This run uses the ASAP7 PDK with modified .lib files. The gates' delay, capacitance and power values were changed, so the results differ from those of the original ASAP7. The other PDK files (.lef, .gds, wire RC) are unchanged.

<file path="config.mk">
export PLATFORM = asap7
export DESIGN_NAME = multi_latch_bank_flat
export DESIGN_NICKNAME = d
export VERILOG_FILES = /design/src/rtl/multi_latch_bank_if.sv /design/src/rtl/multi_latch_bank.sv /design/src/flat_wrapper.sv
export SDC_FILE = /design/constraint.sdc
export NUM_CORES = 1
export LEC_CHECK = 0
export ABC_AREA = 1
export BUFFER_PORTS_ARGS = -buffer_cell BUFx2_ASAP7_75t_R
export CORE_ASPECT_RATIO = 1.25
export CORE_MARGIN = 2
export CORE_UTILIZATION = 55
export CORNER = WC
export DETAILED_ROUTE_END_ITERATION = 10
export PLACE_DENSITY_LB_ADDON = 0.05
export SETUP_SLACK_MARGIN = 10.0
export SLEW_MARGIN = 20
export SYNTH_ARGS = -nofsm -noshare
export SYNTH_HDL_FRONTEND = slang
export SYNTH_SLANG_ARGS = --single-unit
export WC_NLDM_LIB_FILES = /design/modified/asap7sc7p5t_AO_RVT_SS_nldm_211120.lib /design/modified/asap7sc7p5t_INVBUF_RVT_SS_nldm_220122.lib /design/modified/asap7sc7p5t_OA_RVT_SS_nldm_211120.lib /design/modified/asap7sc7p5t_SIMPLE_RVT_SS_nldm_211120.lib /design/modified/asap7sc7p5t_SEQ_RVT_SS_nldm_220123.lib
</file>
<file path="constraint.sdc">
# times in ps, capacitances in fF
create_clock -name clk -period 960 [get_ports clk]
set_input_delay 192 -clock clk [delete_from_list [all_inputs] [get_ports clk]]
set_output_delay 192 -clock clk [all_outputs]
set_load 5 [all_outputs]
</file>
<file path="src/rtl/multi_latch_bank_if.sv">
// Data/strobe/output bundle for multi_latch_bank: the shared load bus, the
// per-register strobes, the bus enables and the OR-combined output buses.
interface multi_latch_bank_if #(
    parameter int WIDTH = 12,
    parameter int NREG  = 4,
    parameter int NBUS  = 2
);
    logic [WIDTH-1:0]      in;
    logic [NREG-1:0]       latch;
    logic [NREG-1:0]       clr;
    logic [NREG-1:0]       inc;
    logic [NBUS*NREG-1:0]  oe;
    logic [NBUS*WIDTH-1:0] out;
    logic [NREG-1:0]       wrap;

    modport master (output in, latch, clr, inc, oe, input out, wrap);
    modport slave  (input in, latch, clr, inc, oe, output out, wrap);
endinterface

</file>
<file path="src/rtl/multi_latch_bank.sv">
// Bank of NREG edge-strobed holding registers (clear > load > increment)
// fanned out onto NBUS wire-OR output buses selected by per-bus enables.
module multi_latch_bank #(
    parameter int WIDTH = 12,
    parameter int NREG  = 4,
    parameter int NBUS  = 2
) (
    input logic               clk,
    input logic               reset,
    multi_latch_bank_if.slave bus
);
    logic [WIDTH-1:0]      data [NREG];
    logic [NREG-1:0]       last_latch, last_clr, last_inc;
    logic [NREG-1:0]       latch_edge, clr_edge, inc_edge;
    logic [NREG-1:0]       wrap_q;
    logic [NBUS*WIDTH-1:0] out_v;

    assign latch_edge = bus.latch & ~last_latch;
    assign clr_edge   = bus.clr   & ~last_clr;
    assign inc_edge   = bus.inc   & ~last_inc;

    // History resets to ones so a strobe held high across reset release stays quiet.
    always_ff @(posedge clk or negedge reset) begin
        if (!reset) begin
            for (int r = 0; r < NREG; r++) data[r] <= '0;
            last_latch <= '1;
            last_clr   <= '1;
            last_inc   <= '1;
            wrap_q     <= '0;
        end else begin
            last_latch <= bus.latch;
            last_clr   <= bus.clr;
            last_inc   <= bus.inc;
            for (int r = 0; r < NREG; r++) begin
                wrap_q[r] <= 1'b0;
                if (clr_edge[r]) begin
                    data[r] <= '0;
                end else if (latch_edge[r]) begin
                    data[r] <= bus.in;
                end else if (inc_edge[r]) begin
                    data[r]   <= WIDTH'(data[r] + 1'b1);
                    wrap_q[r] <= &data[r];
                end
            end
        end
    end

    always_comb begin
        out_v = '0;
        for (int b = 0; b < NBUS; b++) begin
            for (int r = 0; r < NREG; r++) begin
                if (bus.oe[b*NREG+r]) out_v[b*WIDTH +: WIDTH] = out_v[b*WIDTH +: WIDTH] | data[r];
            end
        end
    end

    assign bus.out  = out_v;
    assign bus.wrap = wrap_q;
endmodule

</file>
<file path="src/flat_wrapper.sv">
// flat-port wrapper written by rule: the top's interface ports become plain ports
module multi_latch_bank_flat 
#(
    parameter int WIDTH = 12,
    parameter int NREG  = 4,
    parameter int NBUS  = 2
)
  (clk, reset, bus_in, bus_latch, bus_clr, bus_inc, bus_oe, bus_out, bus_wrap);
  multi_latch_bank_if #(.WIDTH(WIDTH), .NREG(NREG), .NBUS(NBUS)) bus_i ();
  input logic clk;
  input logic reset;
  input wire logic [$bits(bus_i.in)-1:0] bus_in;
  input wire logic [$bits(bus_i.latch)-1:0] bus_latch;
  input wire logic [$bits(bus_i.clr)-1:0] bus_clr;
  input wire logic [$bits(bus_i.inc)-1:0] bus_inc;
  input wire logic [$bits(bus_i.oe)-1:0] bus_oe;
  output wire logic [$bits(bus_i.out)-1:0] bus_out;
  output wire logic [$bits(bus_i.wrap)-1:0] bus_wrap;
  assign bus_i.in = bus_in;
  assign bus_i.latch = bus_latch;
  assign bus_i.clr = bus_clr;
  assign bus_i.inc = bus_inc;
  assign bus_i.oe = bus_oe;
  assign bus_out = bus_i.out;
  assign bus_wrap = bus_i.wrap;
  multi_latch_bank #(.WIDTH(WIDTH), .NREG(NREG), .NBUS(NBUS)) u_core (.clk(clk), .reset(reset), .bus(bus_i));
endmodule
</file>
<file path="asap7_excerpts/config.mk">
# Some lines of asap7/config.mk
# A value set with ?= is a default, which the design's own settings replace.
export DONT_USE_CELLS          = *x1p*_ASAP7* *xp*_ASAP7*
export DONT_USE_CELLS          += SDF* ICG*
export IO_PLACER_H             ?= M4
export IO_PLACER_V             ?= M5
export PLACE_DENSITY ?= 0.60
export MIN_ROUTING_LAYER       ?= M2
export MIN_CLK_ROUTING_LAYER   ?= M4
export MAX_ROUTING_LAYER       ?= M7
</file>
<file path="asap7_excerpts/tech.lef">
# Some lines of asap7/lef/asap7_tech_1x_201209.lef
LAYER M1
  TYPE ROUTING ;
  DIRECTION VERTICAL ;
  PITCH 0.036 ;
  WIDTH 0.018 ;
END M1
LAYER M2
  TYPE ROUTING ;
  DIRECTION HORIZONTAL ;
  WIDTH 0.018 ;
  PITCH 0.045 0.036 ;
END M2
LAYER M3
  TYPE ROUTING ;
  DIRECTION VERTICAL ;
  PITCH 0.036 ;
  WIDTH 0.018 ;
END M3
LAYER M4
  TYPE ROUTING ;
  DIRECTION HORIZONTAL ;
  PITCH 0.048 ;
  WIDTH 0.024 ;
END M4
LAYER M5
  TYPE ROUTING ;
  DIRECTION VERTICAL ;
  PITCH 0.048 ;
  WIDTH 0.024 ;
END M5
LAYER M6
  TYPE ROUTING ;
  DIRECTION HORIZONTAL ;
  PITCH 0.064 ;
  WIDTH 0.032 ;
END M6
LAYER M7
  TYPE ROUTING ;
  DIRECTION VERTICAL ;
  PITCH 0.064 ;
  WIDTH 0.032 ;
  TYPE ROUTING ;
  DIRECTION VERTICAL ;
END M7
# Some lines of asap7/lef/asap7sc7p5t_28_R_1x_220121a.lef
SITE asap7sc7p5t
  CLASS CORE ;
  SIZE 0.054 BY 0.270 ;
END asap7sc7p5t
</file>
<file path="asap7_excerpts/setRC.tcl">
# Some lines of asap7/setRC.tcl
# kohm/um and fF/um, for estimates until the routed wires are extracted.
set_layer_rc -layer M2 -resistance 4.62311E-02 -capacitance 1.84542E-01
set_layer_rc -layer M3 -resistance 3.63251E-02 -capacitance 1.53955E-01
set_layer_rc -layer M4 -resistance 2.03083E-02 -capacitance 1.89434E-01
set_layer_rc -layer M5 -resistance 1.93005E-02 -capacitance 1.71593E-01
set_layer_rc -layer M6 -resistance 1.18619E-02 -capacitance 1.76146E-01
set_layer_rc -layer M7 -resistance 1.25311E-02 -capacitance 1.47030E-01
set_wire_rc -signal -resistance 3.23151E-02 -capacitance 1.73323E-01
set_wire_rc -clock -resistance 5.13971E-02 -capacitance 1.44549E-01
</file>
<file path="asap7_excerpts/modified/cells.lib">
/* Modified .lib (not the original ASAP7 values) */
/* An excerpt, not the whole library; the values are the modified ones that the flow read. It holds,
   for a selection of cell families, the type with the most instances after synthesis of the first
   run. Some cells of the worst setup path after layout of the first run are included. Some of that
   path's arcs have their delay table, with only the index points near the path's slews and loads.
   Where several tables fit an arc's edges, the slowest sets its delay; tables that set no delay on
   this path are left out. Further tables are examples, with their first few index points only. All
   files have the units and conditions of the first. Everything else is left out. */
/* /design/modified/asap7sc7p5t_AO_RVT_SS_nldm_211120.lib (modified) */
library (asap7sc7p5t_AO_RVT_SS_nldm_211120) {
  delay_model : table_lookup;
  capacitive_load_unit (1,ff);
  leakage_power_unit : "1pW";
  time_unit : "1ps";
  voltage_unit : "1V";
  input_threshold_pct_fall : 50;
  input_threshold_pct_rise : 50;
  nom_voltage : 0.63;
  output_threshold_pct_fall : 50;
  output_threshold_pct_rise : 50;
  slew_lower_threshold_pct_fall : 10;
  slew_lower_threshold_pct_rise : 10;
  slew_upper_threshold_pct_fall : 90;
  slew_upper_threshold_pct_rise : 90;
  lu_table_template (delay_template_7x7_x1) {
    variable_1 : input_net_transition;
    variable_2 : total_output_net_capacitance;
  }
  cell (AO221x1_ASAP7_75t_R) {
    area : 0.1458;
    pin (Y) {
      direction : output;
      function : "(A1 * A2) + (B1 * B2) + (C)";
      max_capacitance : 46.08;
      timing () {
        related_pin : "C";
        timing_sense : positive_unate;
        timing_type : combinational;
        when : "(A1 * !A2 * B1 * !B2)";
        cell_fall (delay_template_7x7_x1) {
          index_1 ("10, 20");
          index_2 ("0.72, 1.44");
          values ( \
            "50.3184, 56.4247", \
            "52.7426, 58.8466" \
          );
        }
      }
    }
    pin (A1) {
      direction : input;
      capacitance : 0.327866;
    }
    pin (A2) {
      direction : input;
      capacitance : 0.303501;
    }
    pin (B1) {
      direction : input;
      capacitance : 0.362742;
    }
    pin (B2) {
      direction : input;
      capacitance : 0.338296;
    }
    pin (C) {
      direction : input;
      capacitance : 0.335921;
    }
  }
  cell (AO22x1_ASAP7_75t_R) {
    area : 0.13122;
    pin (Y) {
      direction : output;
      function : "(A1 * A2) + (B1 * B2)";
      max_capacitance : 46.08;
      timing () {
        related_pin : "B1";
        timing_sense : positive_unate;
        timing_type : combinational;
        when : "(!A1 * A2 * B2)";
        cell_fall (delay_template_7x7_x1) {
          index_1 ("20, 40, 80");
          index_2 ("0.72, 1.44, 2.88");
          values ( \
            "45.6044, 51.1847, 60.497", \
            "52.6393, 58.2483, 67.4979", \
            "64.4333, 70.1818, 79.6223" \
          );
        }
      }
    }
    pin (A1) {
      direction : input;
      capacitance : 0.260561;
    }
    pin (A2) {
      direction : input;
      capacitance : 0.285509;
    }
    pin (B1) {
      direction : input;
      capacitance : 0.277358;
    }
    pin (B2) {
      direction : input;
      capacitance : 0.296536;
    }
  }
  cell (AOI21x1_ASAP7_75t_R) {
    area : 0.11664;
    leakage_power () {
      value : 3527.1;
    }
    pin (Y) {
      direction : output;
      function : "(!A1 * !B) + (!A2 * !B)";
      max_capacitance : 23.04;
    }
    pin (A1) {
      direction : input;
      capacitance : 0.772088;
    }
    pin (A2) {
      direction : input;
      capacitance : 0.664014;
    }
    pin (B) {
      direction : input;
      capacitance : 0.799762;
    }
  }
}
/* /design/modified/asap7sc7p5t_INVBUF_RVT_SS_nldm_220122.lib (modified) */
library (asap7sc7p5t_INVBUF_RVT_SS_nldm_211120) {
  lu_table_template (delay_template_7x7_x1) {
    variable_1 : input_net_transition;
    variable_2 : total_output_net_capacitance;
  }
  cell (BUFx2_ASAP7_75t_R) {
    area : 0.0729;
    leakage_power () {
      value : 2923.15;
    }
    pin (Y) {
      direction : output;
      function : "A";
      max_capacitance : 92.16;
      timing () {
        related_pin : "A";
        timing_sense : positive_unate;
        timing_type : combinational;
        cell_fall (delay_template_7x7_x1) {
          index_1 ("20, 40");
          index_2 ("2.88, 5.76");
          values ( \
            "45.8805, 55.5188", \
            "54.4675, 64.0674" \
          );
        }
      }
    }
    pin (A) {
      direction : input;
      capacitance : 0.359615;
    }
  }
  cell (INVx1_ASAP7_75t_R) {
    area : 0.04374;
    leakage_power () {
      value : 1400.17;
    }
    pin (Y) {
      direction : output;
      function : "!A";
      max_capacitance : 46.08;
      timing () {
        related_pin : "A";
        timing_sense : negative_unate;
        timing_type : combinational;
        cell_fall (delay_template_7x7_x1) {
          index_1 ("40, 80");
          index_2 ("2.88, 5.76");
          values ( \
            "39.2668, 56.4232", \
            "54.1542, 75.4531" \
          );
        }
      }
    }
    pin (A) {
      direction : input;
      capacitance : 0.428287;
    }
  }
}
/* /design/modified/asap7sc7p5t_OA_RVT_SS_nldm_211120.lib (modified) */
library (asap7sc7p5t_OA_RVT_SS_nldm_211120) {
  lu_table_template (delay_template_7x7_x1) {
    variable_1 : input_net_transition;
    variable_2 : total_output_net_capacitance;
  }
  power_lut_template (power_template_7x7_x1) {
    variable_1 : input_transition_time;
    variable_2 : total_output_net_capacitance;
  }
  cell (OAI21x1_ASAP7_75t_R) {
    area : 0.11664;
    leakage_power () {
      value : 2291.05;
    }
    pin (Y) {
      direction : output;
      function : "(!A1 * !A2) + (!B)";
      max_capacitance : 46.08;
      timing () {
        related_pin : "A1";
        timing_sense : negative_unate;
        timing_type : combinational;
        cell_rise (delay_template_7x7_x1) {
          index_1 ("5, 10, 20");
          index_2 ("0.72, 1.44");
          values ( \
            "19.3435, 25.329", \
            "21.1493, 27.1064", \
            "25.022, 30.994" \
          );
        }
      }
      internal_power () {
        related_pin : "B";
        when : "(!A1 * A2)";
        rise_power (power_template_7x7_x1) {
          index_1 ("5, 10, 20");
          index_2 ("0.72, 1.44");
          values ( \
            "0.21606, 0.218763", \
            "0.212219, 0.214917", \
            "0.20704, 0.210674" \
          );
        }
      }
    }
    pin (A1) {
      direction : input;
      capacitance : 0.740333;
    }
    pin (A2) {
      direction : input;
      capacitance : 0.629544;
    }
    pin (B) {
      direction : input;
      capacitance : 0.840643;
    }
  }
}
/* /design/modified/asap7sc7p5t_SIMPLE_RVT_SS_nldm_211120.lib (modified) */
library (asap7sc7p5t_SIMPLE_RVT_SS_nldm_211120) {
  lu_table_template (delay_template_7x7_x1) {
    variable_1 : input_net_transition;
    variable_2 : total_output_net_capacitance;
  }
  power_lut_template (power_template_7x7_x1) {
    variable_1 : input_transition_time;
    variable_2 : total_output_net_capacitance;
  }
  cell (AND2x2_ASAP7_75t_R) {
    area : 0.08748;
    leakage_power () {
      value : 2348.8;
    }
    pin (Y) {
      direction : output;
      function : "(A * B)";
      max_capacitance : 92.16;
      timing () {
        related_pin : "A";
        timing_sense : positive_unate;
        timing_type : combinational;
        cell_rise (delay_template_7x7_x1) {
          index_1 ("5, 10");
          index_2 ("1.44, 2.88, 5.76");
          values ( \
            "32.5813, 39.1143, 50.6207", \
            "34.2232, 40.7529, 52.2674" \
          );
        }
      }
    }
    pin (A) {
      direction : input;
      capacitance : 0.357997;
    }
    pin (B) {
      direction : input;
      capacitance : 0.39231;
    }
  }
  cell (NAND2x1_ASAP7_75t_R) {
    area : 0.08748;
    leakage_power () {
      value : 999.502;
    }
    pin (Y) {
      direction : output;
      function : "(!A) + (!B)";
      max_capacitance : 46.08;
      timing () {
        related_pin : "A";
        timing_sense : negative_unate;
        timing_type : combinational;
        cell_rise (delay_template_7x7_x1) {
          index_1 ("5, 10");
          index_2 ("0.72, 1.44");
          values ( \
            "16.002, 21.076", \
            "17.7597, 22.8772" \
          );
        }
      }
      internal_power () {
        related_pin : "B";
        rise_power (power_template_7x7_x1) {
          index_1 ("5, 10, 20");
          index_2 ("0.72, 1.44, 2.88");
          values ( \
            "0.136254, 0.140516, 0.143616", \
            "0.130658, 0.135994, 0.13969", \
            "0.126313, 0.129191, 0.134579" \
          );
        }
      }
    }
    pin (A) {
      direction : input;
      capacitance : 0.934148;
    }
    pin (B) {
      direction : input;
      capacitance : 0.933688;
    }
  }
  cell (NOR2x1_ASAP7_75t_R) {
    area : 0.08748;
    leakage_power () {
      value : 2326.35;
    }
    pin (Y) {
      direction : output;
      function : "(!A * !B)";
      max_capacitance : 46.08;
      timing () {
        related_pin : "A";
        timing_sense : negative_unate;
        timing_type : combinational;
        cell_rise (delay_template_7x7_x1) {
          index_1 ("5, 10, 20");
          index_2 ("0.72, 1.44");
          values ( \
            "16.4547, 21.9419", \
            "18.3806, 23.9085", \
            "21.7146, 27.2837" \
          );
        }
      }
    }
    pin (A) {
      direction : input;
      capacitance : 0.676948;
    }
    pin (B) {
      direction : input;
      capacitance : 0.688071;
    }
  }
  cell (OR3x1_ASAP7_75t_R) {
    area : 0.08748;
    leakage_power () {
      value : 1670.42;
    }
    pin (Y) {
      direction : output;
      function : "(A) + (B) + (C)";
      max_capacitance : 46.08;
      timing () {
        related_pin : "A";
        timing_sense : positive_unate;
        timing_type : combinational;
        cell_rise (delay_template_7x7_x1) {
          index_1 ("5, 10, 20");
          index_2 ("0.72, 1.44, 2.88");
          values ( \
            "29.8387, 37.3979, 51.883", \
            "32.5438, 40.1402, 54.6935", \
            "37.9384, 45.4945, 59.8824" \
          );
        }
      }
    }
    pin (A) {
      direction : input;
      capacitance : 0.395409;
    }
    pin (B) {
      direction : input;
      capacitance : 0.36785;
    }
    pin (C) {
      direction : input;
      capacitance : 0.368225;
    }
  }
  cell (TIEHIx1_ASAP7_75t_R) {
    area : 0.04374;
    leakage_power () {
      value : 1.77178;
    }
    pin (H) {
      direction : output;
      function : "1";
    }
  }
  cell (XOR2x2_ASAP7_75t_R) {
    area : 0.16038;
    leakage_power () {
      value : 3521.94;
    }
    pin (Y) {
      direction : output;
      function : "(A * !B) + (!A * B)";
      max_capacitance : 92.16;
      timing () {
        related_pin : "A";
        timing_sense : positive_unate;
        timing_type : combinational;
        when : "!B";
        cell_rise (delay_template_7x7_x1) {
          index_1 ("5, 10");
          index_2 ("1.44, 2.88, 5.76");
          values ( \
            "46.6511, 55.2738, 70.1307", \
            "48.7081, 57.3124, 72.1588" \
          );
        }
      }
    }
    pin (A) {
      direction : input;
      capacitance : 0.635441;
    }
    pin (B) {
      direction : input;
      capacitance : 0.675867;
    }
  }
}
/* /design/modified/asap7sc7p5t_SEQ_RVT_SS_nldm_220123.lib (modified) */
library (asap7sc7p5t_SEQ_RVT_SS_nldm_220123) {
  lu_table_template (delay_template_7x7) {
    variable_1 : input_net_transition;
    variable_2 : total_output_net_capacitance;
  }
  power_lut_template (passive_power_template_7x1) {
    variable_1 : input_transition_time;
  }
  cell (DFFASRHQNx1_ASAP7_75t_R) {
    area : 0.37908;
    leakage_power () {
      value : 5365.88;
    }
    pin (QN) {
      direction : output;
      function : "IQN";
      max_capacitance : 46.08;
      timing () {
        related_pin : "CLK";
        timing_sense : non_unate;
        timing_type : rising_edge;
        cell_rise (delay_template_7x7) {
          index_1 ("10, 20, 40, 80");
          index_2 ("2.88, 5.76, 11.52");
          values ( \
            "95.9109, 117.555, 155.187", \
            "99.5268, 121.171, 158.8", \
            "106.238, 127.891, 165.579", \
            "116.813, 138.466, 176.144" \
          );
        }
      }
    }
    pin (CLK) {
      direction : input;
      capacitance : 0.373225;
      internal_power () {
        when : "(!D * !RESETN * !SETN * !QN)";
        rise_power (passive_power_template_7x1) {
          index_1 ("5, 10, 20");
          values ( \
            "0.148588, 0.147487, 0.145744" \
          );
        }
      }
    }
    pin (D) {
      direction : input;
      capacitance : 0.453917;
    }
    pin (RESETN) {
      direction : input;
      capacitance : 0.605461;
    }
    pin (SETN) {
      direction : input;
      capacitance : 0.882713;
    }
    ff (IQN,IQNN) {
      clear : "!SETN";
      clocked_on : "CLK";
      next_state : "!D";
      preset : "!RESETN";
    }
  }
}
</file>
The following results are with the modified .lib, not the original.
The excerpt's cells in the synthesized netlist of the first run:

Instances and area
* NAND2x1: number 83, area 7.261 um2
* OAI21x1: number 82, area 9.564 um2
* INVx1: number 78, area 3.412 um2
* DFFASRHQNx1: number 64, area 24.261 um2
* NOR2x1: number 51, area 4.461 um2
* BUFx2: number 45, area 3.280 um2
* AOI21x1: number 40, area 4.666 um2
* AO22x1: number 28, area 3.674 um2
* AO221x1: number 24, area 3.499 um2
* AND2x2: number 5, area 0.437 um2
* OR3x1: number 3, area 0.262 um2
* XOR2x2: number 1, area 0.160 um2
* TIEHIx1: number 1, area 0.044 um2
* types not in the excerpt (14): number 89, area 10.221 um2
* total: number 594, area 75.204 um2

Worst setup path after layout of the first run, arc by arc:

With extracted wires. A load is pins plus wire; the timer also models wire resistance, so a delay can differ from the table's value at that load.

* path kind: reg2out
* clock arrival at the launching flip-flop: 111.0 ps

Arc by arc
* DFFASRHQNx1: pins CLK to QN, edge in and out rise to rise, input wire delay 0.0 ps, slew at the input 38.9 ps, fanout 4, load 3.79 fF, arc delay 112.5 ps, arrival at the output 223.5 ps
* INVx1: pins A to Y, edge in and out rise to fall, input wire delay 0.2 ps, slew at the input 74.0 ps, fanout 4, load 3.76 fF, arc delay 58.0 ps, arrival at the output 281.7 ps
* AO22x1: pins B1 to Y, edge in and out fall to fall, input wire delay 0.7 ps, slew at the input 67.7 ps, fanout 1, load 0.39 fF, arc delay 58.2 ps, arrival at the output 340.6 ps
* AO221x1: pins C to Y, edge in and out fall to fall, input wire delay 0.0 ps, slew at the input 17.1 ps, fanout 1, load 1.32 fF, arc delay 57.0 ps, arrival at the output 397.7 ps
* BUFx2: pins A to Y, edge in and out fall to fall, input wire delay 0.2 ps, slew at the input 28.5 ps, fanout 1, load 5.42 fF, arc delay 57.6 ps, arrival at the output 455.5 ps

* arrival: 456.2 ps
* required time: 768.0 ps
* setup slack: 311.8 ps

The following results are with the modified .lib, not the original.
==> results of run 1 <==
==> final cells by class <==
class | count | share of cell area (%)
multi-input cells | 383 | 51.2
flip-flops and latches | 64 | 29.5
repair buffers | 62 | 5.60
inverters | 87 | 4.80
tie cells | 64 | 3.40
well taps | 94 | 3.33
clock buffers | 12 | 1.79
clock inverters | 4 | 0.425
==> power by group <==
part | leakage [µW] | internal [µW] | total, µW | switching [µW]
Combinational | 0.766 | 25.4 | 81.2 | 55.0
Clock | 0.0518 | 13.1 | 34.8 | 21.7
Sequential | 0.191 | 42.0 | 50.1 | 7.99
Total | 1.01 | 80.5 | 166 | 84.6
==> cell usage after synthesis, drive strengths merged <==
library cell and instances:
AO21 13, NAND2 88, BUF 59, INV 87
OAI21 82, OA21 17, TIEHI 1, OR4 1
XOR2 1, OAI22 3, AO221 24, AND2 5
AO22 28, NAND3 13, AOI21 40, NOR2 60
DFFASRHQN 64, AND3 5, OR3 3
==> worst register-to-register path: cells and delay by family (launching register included) <==
family,cells,stage delay (ps)
AOI/OAI and AO/OA,1,85
DFF,1,105
and+or+nand+nor,3,380
==> sequential cells by signal (all words and copies together), names as in the netlist <==
name	cells
u_core.bus.wrap	4
u_core.last_latch	4
u_core.last_inc	4
u_core.last_clr	4
u_core.data	48
==> logic make-up after synthesis <==
family | after synthesis
compound gates | 207
xor+xnor | 1
buf+inv | 146
flops | 64
other cells | 1
simple gates | 175
==> layer usage <==
metal / wire length (µm) / up-vias / track usage (%)
M1: - / 2037 / -
M2: 601 / 3071 / 19.6
M3: 890 / 397 / 18.0
M4: 226 / 61 / 2.61
M5: 68 / 2 / 2.69
M6: 0 / 0 / 0
M7: 0 / - / 0
==> metrics by stage <==
| stage | util [%] | total power [µW] |
|---|---|---|
| floorplan | - | 119 |
| global placement | 61.1 | 131 |
| detailed placement | 61.1 | 132 |
| CTS | 62.5 | 166 |
| global route | 62.5 | 174 |
| finish | 62.5 | 166 |
==> path summary, 6_finish.rpt <==
kind	from	end	cells after the start
setup / recovery	u_core.data[19]	bus_out[19]	4
hold / removal	bus_clr[0]	u_core.last_clr[0]	1
setup reg to reg	u_core.last_latch[3]	u_core.data[0]	4
hold reg to reg	u_core.data[38]	u_core.data[38]	1
max in group asynchronous	reset	u_core.last_inc[1]	2
min in group asynchronous	reset	u_core.data[23]	2
==> impl_metrics.env, run 1 <==
export IMPL_outcome="complete, no violations"
export IMPL_synth_top_cell_area_share_pct=32.3
export IMPL_final_common_cell="NAND2x1"
export IMPL_placed_area_um2=80.5
export IMPL_drc=0
export IMPL_min_period_over_period_pct=67.5
export IMPL_dp_hpwl_um=1390
export IMPL_p_per_area_nw_per_um2=2020
export IMPL_syn2layout_area_growth_pct=9.40
export IMPL_final_cell_mix="NAND2x1 (83), OAI21x1 (82), INVx1 (78)"
export IMPL_hold_violations=0
export IMPL_critPathLaunchType="flip-flop"
export IMPL_vias=5568
export IMPL_slowest_delay_ps=112
export IMPL_p_leak_uw=1.01
export IMPL_cp_slowest_cell="DFFASRHQNx1"
export IMPL_numCtsBuffers=9
export IMPL_hold_path_class="in2reg"
export IMPL_synth_comb_area_leader="compound AO/OA/AOI/OAI gates"
export IMPL_wl_per_cell_um=2.32
export IMPL_path_max_fanout=4
export IMPL_drv_cap=0
export IMPL_grt_max_degree=65
export IMPL_ys_ff_latch=64
export IMPL_clockRootBuffer="BUFx4"
export IMPL_path_class="reg2out"
export IMPL_critPathArrivalTime_ps=456
export IMPL_cts_repair_timing_setup_buffer_count=0
export IMPL_rrSetupSlack_ps=390
export IMPL_cts_htree_levels=3
export IMPL_grt_first_pass_wirelength_um=2750
export IMPL_crit_chain="INVx1 -> AO22x1 -> AO221x1 -> BUFx2"
export IMPL_crit_path_end_kind="output pin"
export IMPL_yosysTopAreaCell="DFFASRHQNx1"
export IMPL_insertedDiodeCount=0
export IMPL_rsz0062_at_grt="false"
export IMPL_cts_sink_count=64
export IMPL_critPathRequiredTime_ps=768
export IMPL_finalCriticalPeriod_ps=648
export IMPL_core_um2=132
export IMPL_rows=47
export IMPL_synth_cells=594
export IMPL_grt_pass1_vias=5090
export IMPL_synthSimpleGateAreaFrac_pct=22.9
export IMPL_fin_skew_ps=6.11
export IMPL_cts_clk_slew_worst_paths_ps=40
export IMPL_drt_wl_total_um=1790
export IMPL_drive_gt1_share_pct=18.6
export IMPL_drt_pre_antenna_iters=4
export IMPL_irDropWorstVdd_v=0.000781
export IMPL_ctsHoldBuffers=0
export IMPL_slew_violations=0
export IMPL_synthXorXnorAreaFrac_pct=0.213
export IMPL_die_area_um2=247
export IMPL_fin_hold_ws_ps=83.7
export IMPL_chipHeight_um=17.1
export IMPL_num_fill_cells=782
export IMPL_drt_iter0_drc=98
export IMPL_io_pins=62
export IMPL_yosysUniqueCellTypes=27
export IMPL_seqCellArea_um2=24.3
export IMPL_clockBufferDepth=2
export IMPL_final_setup_viol_count=0
export IMPL_ys_seq_area_share_pct=32.3
export IMPL_portBuffers=61
export IMPL_path_delay_family="buffers and inverters"
export IMPL_fin_tns_setup_ps=0
export IMPL_clock_latency_ps=112
export IMPL_multi_input_area_um2=42.1
export IMPL_slew_headroom_pct=26.5
export IMPL_synth_area_top_cells="DFFASRHQNx1 (32%), OAI21x1 (13%), NAND2x1 (9.7%), AOI21x1 (6.2%), NOR2x1 (5.9%)"
export IMPL_dp_cells=754
export IMPL_initial_core_util_pct=57.2
export IMPL_worstMarginPinSlew_ps=235
export IMPL_ctsResizeCount=0
export IMPL_gp_congestion=0.581
export IMPL_cts_tree="done"
export IMPL_dieWidth_um=14.5
export IMPL_overflow=0
export IMPL_fin_cells=770
export IMPL_avgViaCountPerCell=7.23
export IMPL_ys_warn_count=1
export IMPL_synth_compound_area_share_pct=32.9
export IMPL_max_freq_mhz=1540
export IMPL_antenna_left=0
export IMPL_avgSynthCellArea_um2=0.127
export IMPL_synthesis_area_um2=75.2
export IMPL_design_area_um2=82.3
export IMPL_final_net_count=705
export IMPL_dp_slack_ps=263
export IMPL_path_buf_inv=2
export IMPL_grt_usage_pct=8.84
export IMPL_worst_slack_ps=312
export IMPL_synthAdderAreaFrac_pct=0
Note: power is estimated with default switching activity, not from simulation.
==> run 2, diff against run 1 <==
--- a/config.mk
+++ b/config.mk
@@ -5,11 +5,11 @@
 export SDC_FILE = /design/constraint.sdc
 export NUM_CORES = 1
 export LEC_CHECK = 0
-export ABC_AREA = 1
+export ABC_AREA = 0
 export BUFFER_PORTS_ARGS = -buffer_cell BUFx2_ASAP7_75t_R
 export CORE_ASPECT_RATIO = 1.25
 export CORE_MARGIN = 2
-export CORE_UTILIZATION = 55
+export CORE_UTILIZATION = 54
 export CORNER = WC
 export DETAILED_ROUTE_END_ITERATION = 10
 export PLACE_DENSITY_LB_ADDON = 0.05
==> constraint.sdc (replaced) <==
# times in ps, capacitances in fF
create_clock -name clk -period 590 [get_ports clk]
set_input_delay 118 -clock clk [delete_from_list [all_inputs] [get_ports clk]]
set_output_delay 118 -clock clk [all_outputs]
set_load 5 [all_outputs]
The following results are with the modified .lib, not the original.
==> run 2 against run 1 <==
  * Register-to-register slack lost 330 ps
  * Synthesized cell count shrank 6.9%
  * Flip-flop and latch count is the same
  * Setup slack lost 280 ps
  * Critical path type unchanged
  * Non-clock buffer count grew 1
==> impl_metrics.env, run 2 <==
export IMPL_outcome="complete, no violations"
export IMPL_drive_gt1_share_pct=26.7
export IMPL_finalCriticalPeriod_ps=560
export IMPL_path_class="reg2out"
export IMPL_synth_area_top_cells="DFFASRHQNx1 (35%), BUFx2 (9.1%), AO221x1 (5.4%), AO22x1 (5.1%), OA211x2 (4.3%)"
export IMPL_ys_ff_latch=64
export IMPL_fin_skew_ps=6.36
export IMPL_overflow=0
export IMPL_cts_clk_slew_worst_paths_ps=39
export IMPL_avgViaCountPerCell=8.16
export IMPL_rsz0062_at_grt="false"
export IMPL_insertedDiodeCount=0
export IMPL_critPathLaunchType="flip-flop"
export IMPL_synthAdderAreaFrac_pct=0
export IMPL_die_area_um2=237
export IMPL_r2r_worst_path_cells=4
export IMPL_drt_iter0_drc=208
export IMPL_fin_cells=691
export IMPL_dp_cells=674
export IMPL_synth_comb_area_leader="compound AO/OA/AOI/OAI gates"
export IMPL_critPathRequiredTime_ps=472
export IMPL_drc=0
export IMPL_path_max_fanout=5
export IMPL_p_per_area_nw_per_um2=2600
export IMPL_synthesis_area_um2=70.0
export IMPL_dp_hpwl_um=1400
export IMPL_clockRootBuffer="BUFx4"
export IMPL_final_setup_viol_count=0
export IMPL_grt_first_pass_wirelength_um=2770
export IMPL_yosysUniqueCellTypes=32
export IMPL_crit_path_end_kind="output pin"
export IMPL_cts_tree="done"
export IMPL_ys_flop_type="DFFASRHQNx1"
export IMPL_ctsHoldBuffers=0
export IMPL_synth_async_reset_ratio_pct=100
export IMPL_rows=46
export IMPL_p_leak_uw=0.996
export IMPL_fin_tns_setup_ps=0
export IMPL_grt_pass1_vias=4926
export IMPL_synthMostInstantiatedCell="BUFx2"
export IMPL_synth_top_cell_area_share_pct=34.7
export IMPL_r2r_end="u_core.data[44]"
export IMPL_initial_core_util_pct=55.8
export IMPL_chipHeight_um=16.7
export IMPL_grt_max_degree=65
export IMPL_synthXorXnorAreaFrac_pct=2.65
export IMPL_drt_pre_antenna_iters=6
export IMPL_vias=5638
export IMPL_ys_seq_area_share_pct=34.7
export IMPL_drt_wl_total_um=1830
export IMPL_ys_warn_count=1
export IMPL_rrSetupSlack_ps=58
export IMPL_grt_usage_pct=9.22
export IMPL_worstMarginPinSlew_ps=192
export IMPL_antenna_left=0
export IMPL_largest_register="u_core.data"
export IMPL_hold_path_depth=1
export IMPL_critPathArrivalTime_ps=442
export IMPL_clock_latency_ps=109
export IMPL_drv_cap=0
export IMPL_core_um2=125
export IMPL_min_from="bus_clr[3]"
export IMPL_synth_cells=553
export IMPL_yosysTopAreaCell="DFFASRHQNx1"
export IMPL_cts_sink_count=64
export IMPL_final_cell_mix="DFFASRHQNx1 (64), TIEHIx1 (64), BUFx2 (60)"
export IMPL_cts_htree_levels=3
export IMPL_clockBufferDepth=2
export IMPL_numCtsBuffers=9
export IMPL_avgSynthCellArea_um2=0.127
export IMPL_hold_path_class="in2reg"
export IMPL_synthSimpleGateAreaFrac_pct=21.7
export IMPL_syn2layout_area_growth_pct=7.02
export IMPL_final_net_count=628
export IMPL_irDropWorstVdd_v=0.00104
export IMPL_min_to="u_core.last_clr[3]"
export IMPL_hold_violations=0
export IMPL_slew_violations=0
export IMPL_min_period_over_period_pct=94.9
export IMPL_rr_startpoint="u_core.data[36]"
export IMPL_max_freq_mhz=1790
export IMPL_portBuffers=61
export IMPL_wl_per_cell_um=2.65
export IMPL_slew_headroom_pct=39.9
export IMPL_ys_top_cells_by_count="BUFx2 (87), DFFASRHQNx1 (64), INVx1 (59)"
export IMPL_synth_compound_area_share_pct=26.9
export IMPL_largest_reg_flops=48
export IMPL_dieWidth_um=14.2
export IMPL_io_pins=62
export IMPL_gp_congestion=0.620
-- run 2: changes by cell type after synthesis, sizes merged, moves of 23 or more --
cell   delta
BUF      +37
OR3      +25
OR4      +23
INV      -28
OAI21    -69
AND3     +27
NAND2    -68
OA211    +26
NOR2     -51
AOI21    -38
-- run 2: how the worst max path moves through the flow --
stage / startpoint / cells after the start / to / slack, ps
after floorplan: u_core.data[36] / 6 / u_core.data[42] / 98
after global placement: u_core.data[36] / 4 / u_core.data[44] / 75
after detailed placement: u_core.data[36] / 4 / u_core.data[44] / 67
after CTS: u_core.data[30] / 4 / bus_out[18] / 22
after global routing: u_core.data[30] / 4 / bus_out[6] / 17
final: u_core.data[30] / 4 / bus_out[6] / 30
-- run 2: critical path: stages (launching register included) --
cell and delay, ps:
DFFASRHQNx1 111, INVx1 51, AO22x1 55, AO221x1 57
BUFx2 57
-- run 2: kinds of logic after synthesis --
logic type      after synthesis
compound gates              159
flops                        64
buf+inv                     155
xor+xnor                     11
simple gates                163
other cells                   1
-- run 2: report_power, final --
group | leakage (µW) | internal (µW) | total, µW | switching [µW]
logic | 0.756 | 25.1 | 71.2 | 45.4
clock network | 0.0566 | 24.3 | 59.1 | 34.7
registers | 0.183 | 56.7 | 64.5 | 7.64
total | 0.996 | 106 | 195 | 87.7
-- run 2: per-layer routing --
| layer | track usage, % | up-vias | wire, µm |
|---|---|---|---|
| M7 | 0 | - | 0 |
| M2 | 20.7 | 3108 | 612 |
| M4 | 3.11 | 49 | 248 |
| M5 | 2.42 | 0 | 64 |
| M6 | 0 | 0 | 0 |
| M1 | - | 1964 | - |
| M3 | 18.6 | 517 | 906 |
-- run 2: area by class of cell --
cell class | count | area (µm²)
tie cells | 64 | 2.80
multi-input cells | 333 | 35.9
repair buffers | 63 | 4.75
flip-flops and latches | 64 | 24.3
inverters | 59 | 2.58
clock buffers | 13 | 1.69
well taps | 92 | 2.68
clock inverters | 3 | 0.277
fillers | 765 | 50.5
-- run 2: repair_timing --
action / CTS / global route
setup buffers: 0 / 1
setup endpoints to repair: 0 / 2
gates resized for setup: 0 / 0
-- run 2: through the flow --
stage               power, µW  instance area [µm²]  util [%]  hold slack, ps  worst slack (ps)
global route              203                 74.9      59.7            6.96              17.1
CTS                       195                 74.8      59.6            12.7              22.0
floorplan                 125                 72.7         -            76.4              98.1
global placement          135                 72.8      58.0            82.0              74.8
detailed placement        136                 72.8      58.0            83.6              67.2
finish                    195                 74.9      59.7            13.8              30.4
==> run 3, diff against run 2 <==
--- a/config.mk
+++ b/config.mk
@@ -8,7 +8,6 @@
 export ABC_AREA = 0
 export BUFFER_PORTS_ARGS = -buffer_cell BUFx2_ASAP7_75t_R
 export CORE_ASPECT_RATIO = 1.25
-export CORE_MARGIN = 2
 export CORE_UTILIZATION = 54
 export CORNER = WC
 export DETAILED_ROUTE_END_ITERATION = 10
==> constraint.sdc (replaced) <==
# times in ps, capacitances in fF
create_clock -name clk -period 490 [get_ports clk]
set_input_delay 98 -clock clk [delete_from_list [all_inputs] [get_ports clk]]
set_output_delay 98 -clock clk [all_outputs]
set_load 5 [all_outputs]
The following results are with the modified .lib, not the original.
==> run 3 against run 2 <==
  * The run now ends with setup timing unresolved
  * Final cell count grew 6.7%
  * Core utilization grew 6.1 points
  * Largest power group unchanged
  * Non-clock buffer count is 48 higher
  * Via count rose by 3.7%
  * Routed wire length up 0.93%
  * Power is 25% higher
  * Final area is 11% higher
  * Critical endpoint is now bus_out[13]
  * First-iteration DRC count is 1.9% lower
==> impl_metrics.env, run 3 (synthesis gave the netlist of run 2 again) <==
export IMPL_outcome="complete, but fails checks"
export IMPL_violations="setup timing"
export IMPL_vias=5845
export IMPL_drv_cap=0
export IMPL_final_setup_viol_count=5
export IMPL_largest_register="u_core.data"
export IMPL_worst_slack_ps=-8.22
export IMPL_drt_iter0_drc=204
export IMPL_rsz0062_at_grt="true"
export IMPL_largest_reg_flops=48
export IMPL_fin_hold_ws_ps=8.47
export IMPL_final_cell_mix="BUFx6f (65), DFFASRHQNx1 (64), TIEHIx1 (64)"
export IMPL_worstMarginPinSlew_ps=144
export IMPL_p_per_area_nw_per_um2=2930
export IMPL_critPathLaunchType="flip-flop"
export IMPL_grt_max_degree=26
export IMPL_hold_violations=0
export IMPL_portBuffers=61
export IMPL_fin_tns_setup_ps=-19.1
export IMPL_crit_path_end_kind="output pin"
export IMPL_rows=46
export IMPL_numCtsBuffers=9
export IMPL_r2r_end="u_core.data[44]"
export IMPL_max_freq_mhz=2010
export IMPL_dieWidth_um=12.2
export IMPL_final_common_cell="BUFx6f"
export IMPL_avgViaCountPerCell=7.93
export IMPL_initial_core_util_pct=55.5
export IMPL_num_fill_cells=690
export IMPL_clock_latency_ps=107
export IMPL_insertedDiodeCount=0
export IMPL_r2r_worst_path_cells=4
export IMPL_syn2layout_area_growth_pct=18.6
export IMPL_drt_pre_antenna_iters=4
export IMPL_slew_headroom_pct=54.9
export IMPL_wl_per_cell_um=2.51
export IMPL_antenna_left=0
export IMPL_drive_gt1_share_pct=37.1
export IMPL_fin_skew_ps=5.88
export IMPL_critPathArrivalTime_ps=400
export IMPL_slew_violations=0
export IMPL_gp_congestion=0.591
export IMPL_fin_util_pct=65.8
export IMPL_path_class="reg2out"
export IMPL_final_net_count=676
export IMPL_rr_startpoint="u_core.data[39]"
export IMPL_grt_first_pass_wirelength_um=2770
export IMPL_cts_clk_slew_worst_paths_ps=36
export IMPL_rrSetupSlack_ps=3
export IMPL_cts_sink_count=64
export IMPL_finalCriticalPeriod_ps=498
export IMPL_clockBufferDepth=2
export IMPL_drt_wl_total_um=1850
export IMPL_grt_pass1_vias=5120
export IMPL_die_area_um2=179
export IMPL_power_uw=243
export IMPL_drc=0
export IMPL_core_um2=126
export IMPL_p_leak_uw=1.35
export IMPL_dp_hpwl_um=1380
export IMPL_cts_tree="done"
export IMPL_path_max_fanout=3
export IMPL_io_pins=62
export IMPL_cts_htree_levels=3
export IMPL_chipHeight_um=14.7
export IMPL_irDropWorstVdd_v=0.00103
export IMPL_clockRootBuffer="BUFx4"
export IMPL_grt_usage_pct=12.5
export IMPL_min_period_over_period_pct=102
export IMPL_hold_path_class="in2async"
export IMPL_critPathRequiredTime_ps=392
export IMPL_overflow=0
[run 3: cell count changes in the layout (fill, tap and decap cells not counted), sizes merged]
cell	previous run	this run
BUF	76	124
INV	62	60
[run 3: critical path: stages (launching register included)]
cell         delay [ps]
DFFASRHQNx1          93
BUFx6f               39
INVx3                12
AO22x2               45
AO221x1              59
BUFx6f               43
[run 3: power by group]
group          internal [µW]  switching, µW
clock network           22.1           37.1
logic                   45.0           61.5
registers               68.4           7.93
total                    136            107
[run 3: area by class of cell]
class | count | area (µm²) | share of cell area [%]
Clock buffer | 13 | 1.37 | 1.65
Clock inverter | 1 | 0.0729 | 0.0879
Inverter | 59 | 3.08 | 3.71
Multi-Input combinational cell | 333 | 35.9 | 43.3
Sequential cell | 64 | 24.3 | 29.2
Tap cell | 92 | 2.68 | 3.23
Tie cell | 64 | 2.80 | 3.37
Timing Repair Buffer | 111 | 12.8 | 15.4
[run 3: timing repair]
item,in CTS,in global routing
setup endpoints to repair,27,35
gates resized for setup,71,17
setup buffers,18,7
hold endpoints to repair,8,2
pin swaps,6,7
hold buffers,8,2
[run 3: through the flow]
step / std cells / area (µm²) / setup slack [ps]
floorplan: 616 / 72.8 / 7.74
global placement: 688 / 74.8 / 17.5
detailed placement: 688 / 74.8 / 11.4
CTS: 728 / 81.2 / -10.5
global route: 737 / 83.0 / -21.2
finish: 737 / 83.0 / -8.22
[run 3: worst max-delay path by stage]
stage                    startpoint               to  slack (ps)
finish              u_core.data[37]      bus_out[13]          -8
detailed placement   u_core.data[0]   u_core.data[8]          11
CTS                 u_core.data[37]      bus_out[13]         -11
global route        u_core.data[37]      bus_out[13]         -21
floorplan           u_core.data[36]  u_core.data[42]           8
global placement     u_core.data[0]   u_core.data[8]          17
[run 3: routing by layer]
| layer | GRT usage (%) | wire length [µm] |
|---|---|---|
| M2 | 27.3 | 588 |
| M3 | 26.3 | 945 |
| M4 | 3.13 | 234 |
| M5 | 4.27 | 80 |
| M6 | 0 | 0 |
| M7 | 0 | 0 |
